File: src/rtl/b10_field_reduction_unit.sv
// Purpose: shortens an N-digit BCD 10's-complement operand to its minimal digit count.
// Latency: eoc low for k+1 cycles for k dropped digits (1 cycle when a non-BCD digit is found).
// Backpressure: none; soc is honoured only while eoc=1, so the producer holds soc until it sees eoc=0.

// Two-digit reducer: ow is active-low, so a 0 means the MSD is pure sign extension.
module b10_field_reducer (
    input  logic [3:0] a3_a0,
    input  logic [3:0] b3_b0,
    output logic       ow
);

    logic pos_ext;
    logic neg_ext;

    always_comb begin
        pos_ext = (a3_a0 == 4'd0) && (b3_b0 < 4'd5);
        neg_ext = (a3_a0 == 4'd9) && (b3_b0 >= 4'd5);
        ow      = ~(pos_ext | neg_ext);
    end

endmodule

module b10_field_reduction_unit #(
    parameter int N  = 4,
    parameter int LW = $clog2(N + 1)
) (
    input  logic              clock,
    input  logic              reset,
    input  logic              soc,
    input  logic [4*N-1:0]    x,
    output logic              eoc,
    output logic [4*N-1:0]    z,
    output logic [LW-1:0]     len,
    output logic              err
);

    typedef enum logic {
        IDLE = 1'b0,
        RUN  = 1'b1
    } state_t;

    state_t             state_q;
    state_t             state_nxt;
    logic [4*N-1:0]     r_q;
    logic [4*N-1:0]     r_nxt;
    logic [LW-1:0]      len_q;
    logic [LW-1:0]      len_nxt;
    logic               err_q;
    logic               err_nxt;
    logic               ow;
    logic               reducible;
    logic               x_non_bcd;

    b10_field_reducer u_reducer (
        .a3_a0 (r_q[4*N-1:4*N-4]),
        .b3_b0 (r_q[4*N-5:4*N-8]),
        .ow    (ow)
    );

    assign reducible = ~ow;

    always_comb begin
        x_non_bcd = 1'b0;
        for (int i = 0; i < N; i++) begin
            if (x[4*i +: 4] > 4'd9) begin
                x_non_bcd = 1'b1;
            end
        end
    end

    always_ff @(posedge clock or posedge reset) begin
        if (reset) begin
            state_q <= IDLE;
            r_q     <= '0;
            len_q   <= LW'(1);
            err_q   <= 1'b0;
        end else begin
            state_q <= state_nxt;
            r_q     <= r_nxt;
            len_q   <= len_nxt;
            err_q   <= err_nxt;
        end
    end

    always_comb begin
        state_nxt = state_q;
        r_nxt     = r_q;
        len_nxt   = len_q;
        err_nxt   = err_q;
        case (state_q)
            IDLE: begin
                if (soc) begin
                    r_nxt     = x;
                    len_nxt   = LW'(N);
                    err_nxt   = x_non_bcd;
                    state_nxt = RUN;
                end
            end
            RUN: begin
                // A flagged operand is returned untouched; len=1 has no digit pair left to test.
                if (err_q) begin
                    state_nxt = IDLE;
                end else if ((len_q > LW'(1)) && reducible) begin
                    r_nxt   = {r_q[4*N-5:0], 4'b0000};
                    len_nxt = len_q - LW'(1);
                end else begin
                    state_nxt = IDLE;
                end
            end
            default: begin
                state_nxt = IDLE;
            end
        endcase
    end

    assign eoc = (state_q == IDLE);
    assign z   = r_q;
    assign len = len_q;
    assign err = err_q;

endmodule

File: config.mk
export PLATFORM = asap7
export DESIGN_NAME = b10_field_reduction_unit
export DESIGN_NICKNAME = d
export VERILOG_FILES = /design/src/rtl/b10_field_reduction_unit.sv
export SDC_FILE = /design/constraint.sdc
export NUM_CORES = 1
export LEC_CHECK = 0
export BUFFER_PORTS_ARGS = -buffer_cell BUFx2_ASAP7_75t_R
export CORE_ASPECT_RATIO = 1.4
export CORE_MARGIN = 1.2
export CORE_UTILIZATION = 33
export CORNER = BC
export CTS_BUF_LIST = BUFx4_ASAP7_75t_R BUFx8_ASAP7_75t_R
export DETAILED_ROUTE_END_ITERATION = 8
export PLACE_DENSITY = 0.57
export SLEW_MARGIN = 20
export SYNTH_ARGS = -nofsm -noshare
export SYNTH_HDL_FRONTEND = slang
export SYNTH_SLANG_ARGS = --single-unit
File: constraint.sdc
# times in ps, capacitances in fF
create_clock -name clock -period 573 [get_ports clock]
set_clock_uncertainty 15 [all_clocks]
set_input_delay 0 -clock clock [delete_from_list [all_inputs] [get_ports clock]]
set_output_delay 0 -clock clock [all_outputs]
set_load 10 [all_outputs]
## Word-level counts from Yosys, hierarchy flattened

Index checks and enable logic that the tools add are counted.

- Add/subtract/negate cells: 1
- $lt $le $gt $ge: 7
- Equal/unequal tests: 4
- Multiplexer cells: 16
- Bitwise logic cells: 2
- Reduce and logical (&&, ||, !) cells: 6

Operator list:

| cell | count |
|---|---|
| 16-bit two-way mux | 3 |
| 16-bit case mux with 2 select lines | 1 |
| 4-bit > comparator, second input constant | 4 |
| 3-bit two-way mux | 3 |
| 1-bit two-way mux | 7 |
| 3-bit case mux with 2 select lines | 1 |
| 4-bit equality test, second input constant | 1 |
| 4-bit by 3-bit >= comparator with 1-bit output, second input constant | 1 |
| 4-bit zero test | 1 |
| 4-bit by 3-bit less-than comparator with 1-bit output, second input constant | 1 |
| 2-bit inequality test, second input constant | 2 |
| 3-bit by 1-bit > comparator with 1-bit output, second input constant | 1 |
| 1-bit logical AND | 3 |
| 3-bit AND reduction | 1 |
| 3-bit by 1-bit subtractor with 3-bit output, second input constant | 1 |
| 2-bit by 1-bit inequality test with 1-bit output, second input constant | 1 |
| 1-bit case mux with 2 select lines | 1 |
| 2-bit AND reduction | 1 |
| 1-bit inverter | 1 |
| 1-bit OR | 1 |

- Flip-flop bits (word level): 21
- Input bits: 19

## Logic depth before layout (Yosys ltp)

- Word-level depth: 7
- Mapped depth: 8
- Gate-level depth less buffers: 5

## Modules after synthesis

From an unflattened synthesis, not the netlist that was laid out.

- Cells, all modules: 129
- Area, all modules: 17.831 µm²

Modules (own cells, without submodules):

| module | times used | cells an instance | area each (µm²) | sequential area each (µm²) |
|---|---|---|---|---|
| b10_field_reduction_unit | 1 | 123 | 17.234 | 7.961 |
| b10_field_reducer | 1 | 6 | 0.598 | 0.000 |

## Least setup slack after synthesis

Ideal clock, no wire load.

- Path type: register -> register
- Start: register state_q
- End: register r_q[15], in the netlist z[15]
- Library setup time: 14.8 ps
- Arrival: 203.4 ps
- Data required time: 543.2 ps
- Slack: 339.8 ps
- Cell stages (with the launch flop): 9
- Cell sequence: DFFASRHQNx1 BUFx6f INVx3 AND5x2 OAI21x1 BUFx6f NAND2x2 BUFx12f OA21x2

- Cells in the longest elaborated chain, start to end: 3
- Elaborated cells on any way between the ends: 6

Ends and longest elaborated chain:

| item | line | text |
|---|---|---|
| start, declared | 42 | `state_t state_q;` |
| start signal, assigned | 78 | `state_q <= state_nxt;` |
| 1-bit inverter (no source line) | n/a |  |
| 2-bit inequality test (no source line) | n/a |  |
| 3-bit AND reduction (no source line) | n/a |  |
| end signal, assigned | 79 | `r_q <= r_nxt;` |
| end, declared | 44 | `logic [4*N-1:0] r_q;` |

Several ways; a longest one is shown, not always the timed one.
A chain may end at the register's enable or synchronous reset.

## Worst setup path in the final report

- Start: register state_q
- End: register len_q[2], in the netlist len[2]

- Cells in the longest elaborated chain, start to end: 3
- Elaborated cells on any way between the ends: 6

Ends and longest elaborated chain:

| item | line | text |
|---|---|---|
| 1-bit inverter (no source line) | n/a |  |
| 2-bit inequality test (no source line) | n/a |  |
| 3-bit AND reduction (no source line) | n/a |  |
| end signal, assigned | 80 | `len_q <= len_nxt;` |
| end, declared | 46 | `logic [LW-1:0] len_q;` |

Several ways; a longest one is shown, not always the timed one.

==> results.cfg <==
[grt]
first_pass_grt_wire_length_um = 712
grt_usage_pct = 6.01
grt-ovfl-total = 0
grt_start_max_net_pins = 29
vias_in_the_first_global_route = 1635

[detailed_routing]
detail_route.drc_violations = 0
detail_route.wirelength.m2_um = 142
wl_m3_um = 231
post_drt_wl_per_cell_um = 1.44
antenna_left = 0
m4_length_um = 30
drtPass1Iterations = 4
initialDrtViolationCount = 51
vias_per_cell = 5.25
routed-via-count = 1555
detail_route.wirelength_um = 425

[timing]
fin_tns_setup_ps = 0
worstMarginPinSlew_ps = 174
relSlewSlack_pct = 45.6
timing.final.crit_period_ps = 302
setup_repair_after_global_routing_missed_its_margin = no
final_count_of_pins_violating_max_slew = 0
finalCritPeriodShare_pct = 52.7
fmax_mhz = 3310
timing.final.setup_violations = 0
final-hold-violation-count = 2
finalHoldWorstSlack_ps = -0.732

[clock_tree]
cts_tree = done
cts.sinks = 21
cts_post_setup_buffers_inserted = 0
cts_inserted_buffers = 3
cts_repair_resize_count = 0
cts_hold_buf = 58
cts.clk_slew.worst_paths_ps = 17
cts-root-buf = BUFx4_ASAP7_75t_R
clk_path_buf_depth = 2
worst_skew_pair.late_latency_ps = 39
htreeDepth = 1

[worst_setup_path]
crit_path_cell_trace = INVx3 -> AND5x2 -> OAI21x1 -> NAND2x2 -> OA22x2
cp_data_arrival_time_ps = 314
worst_setup_path_end_kind = flop
max_fo_critical_path = 28
worst-setup-path-type = flop to flop
cp.required_ps = 585
crit_path_top_delay_cell = DFFASRHQNx1_ASAP7_75t_R
worst_setup_start_kind = flop
critical-path-max-stage-delay_ps = 110

[floorplanning]
start_util_pct = 34.4
floorplan.io_pins = 40
die_h_um = 11.0
row_count = 31
core_area_um2 = 50.6
floorplan.die.width_um = 8.54
die-area_um2 = 93.9

[finish]
fin_area_um2 = 26.7
layout_common_cells = 97 x BUFx2_ASAP7_75t_R, 22 x INVx1_ASAP7_75t_R, 21 x DFFASRHQNx1_ASAP7_75t_R, 21 x TIEHIx1_ASAP7_75t_R, 17 x OA21x2_ASAP7_75t_R
finish.net_count = 254
layout-drive-gt1-share_pct = 54.3
diodes = 0
area.growth.synth_to_final_pct = 53.5
layout_commonest_cell = BUFx2_ASAP7_75t_R

[place]
place.port_buffers = 39
dp_hpwl_um = 303
detailed_place.area_um2 = 22.1
gp_routability_congestion = 0.491

[logic_synthesis]
synth.yosys.warnings = 1
yosys_register_bits = 21
syn-cell-area_um2 = 17.4
synth.yosys.seq_area_share_pct = 45.7
postSynthAreaPerCell_um2 = 0.145
post_synth_inst_count = 120
yosys.cell_types.count = 22

[hold_path]
min_path_type = input pin to async pin

[power_and_ir_drop]
switching_component_of_the_power_w = 0.0000763
power.share.sequential_pct = 36.5
internal_power_w = 0.000106
comb_power_share_pct = 45.1
power-per-cell-area_nw_per_um2 = 6810
proportion_of_power_drawn_by_the_clock_network_pct = 18.4
power_leakage_nw = 12.4
switching_share_pct = 41.9
vdd.ir_drop.worst_mv = 1.25

[status]
status = finished, violations left
failed_checks = hold timing

[flow_run]
max_cap_violations = 0
stage by stage:
step	power, W	utilization, %	worst slack [ps]	hold WS, ps	std cells
2_1_floorplan	0.000124	-	340	-12.1	140
3_3_place_gp	0.000139	43.6	282	0.0754	234
3_5_place_dp	0.000139	43.6	277	0.424	234
4_1_cts	0.000183	52.8	277	0.814	296
5_1_grt	0.000188	52.8	262	3.49	296
6_report	0.000182	52.8	271	-0.732	296
critical path: cells and delay by family (launching register included):
kind,cells,cell delay [ps]
and+or+nand+nor,2,73
AOI/OAI and AO/OA,2,62
DFF,1,110
buffers and inverters,1,19
cell type report:
class                           count  area, um2
Sequential cell                    21       7.96
Fill cell                         309       23.9
Tie cell                           21      0.919
Tap cell                           62       1.81
Clock buffer                        4      0.408
Multi-Input combinational cell     68       7.52
Timing Repair Buffer               97       7.07
Inverter                           23       1.04
per-layer routing:
metal  vias up  part of all wire, %  GRT usage [%]
M5           0                  5.2           2.62
M1         614                    -              -
M6           0                    0              0
M3          77                   54           13.4
M4          25                  7.1           2.15
M2         839                   33           10.8
M7           -                    0              0
path summary, 6_finish.rpt:
kind,startpoint,end,slack (ps),cells past startpoint
setup / recovery,state_q,len[2],271,5
hold / removal,reset,z[14],-0.7,4
setup reg to reg,state_q,len[2],271,5
hold reg to reg,len[0],len[0],29,1
max in group asynchronous,reset,len[0],494,4
min in group clock,soc,state_q,2,4
power by group through the flow:
stage | registers, W | clock network [W] | logic (W)
after floorplan | 0.0000651 | 0 | 0.0000587
after global placement | 0.0000675 | 0 | 0.0000711
after detailed placement | 0.0000677 | 0 | 0.0000712
after CTS | 0.0000665 | 0.0000340 | 0.0000823
after global routing | 0.0000672 | 0.0000358 | 0.0000854
final | 0.0000664 | 0.0000335 | 0.0000820
flip-flops by register name, summed over array words and instances (netlist names):
name,count
z,16
len,3
err,1
state_q,1
logic make-up after synthesis:
| kind of cell | Yosys count | synth area share [%] |
|---|---|---|
| flops | 21 | 45.7 |
| buf+inv | 30 | 10.8 |
| compound gates | 41 | 27.6 |
| simple gates | 27 | 15.7 |
| other cells | 1 | 0.251 |
Yosys cell counts:
cell type / number / area (um2)
AND4x1_ASAP7_75t_R: 1 / 0.102
NOR2x1_ASAP7_75t_R: 11 / 0.962
BUFx6f_ASAP7_75t_R: 2 / 0.292
BUFx12f_ASAP7_75t_R: 1 / 0.262
DFFASRHQNx1_ASAP7_75t_R: 21 / 7.96
AOI211x1_ASAP7_75t_R: 1 / 0.175
NAND2x1_ASAP7_75t_R: 3 / 0.262
AO221x1_ASAP7_75t_R: 12 / 1.75
AND5x2_ASAP7_75t_R: 1 / 0.292
OA21x2_ASAP7_75t_R: 17 / 1.74
NAND2x2_ASAP7_75t_R: 2 / 0.292
INVx3_ASAP7_75t_R: 1 / 0.0729
INVx1_ASAP7_75t_R: 22 / 0.962
OA22x2_ASAP7_75t_R: 1 / 0.146
AND2x2_ASAP7_75t_R: 2 / 0.175
AND3x1_ASAP7_75t_R: 4 / 0.350
OAI21x1_ASAP7_75t_R: 4 / 0.467
OR5x1_ASAP7_75t_R: 1 / 0.117
BUFx2_ASAP7_75t_R: 4 / 0.292
OR2x2_ASAP7_75t_R: 2 / 0.175
AO21x1_ASAP7_75t_R: 6 / 0.525
TIEHIx1_ASAP7_75t_R: 1 / 0.0437
Note: power is estimated with default switching activity, not from simulation.
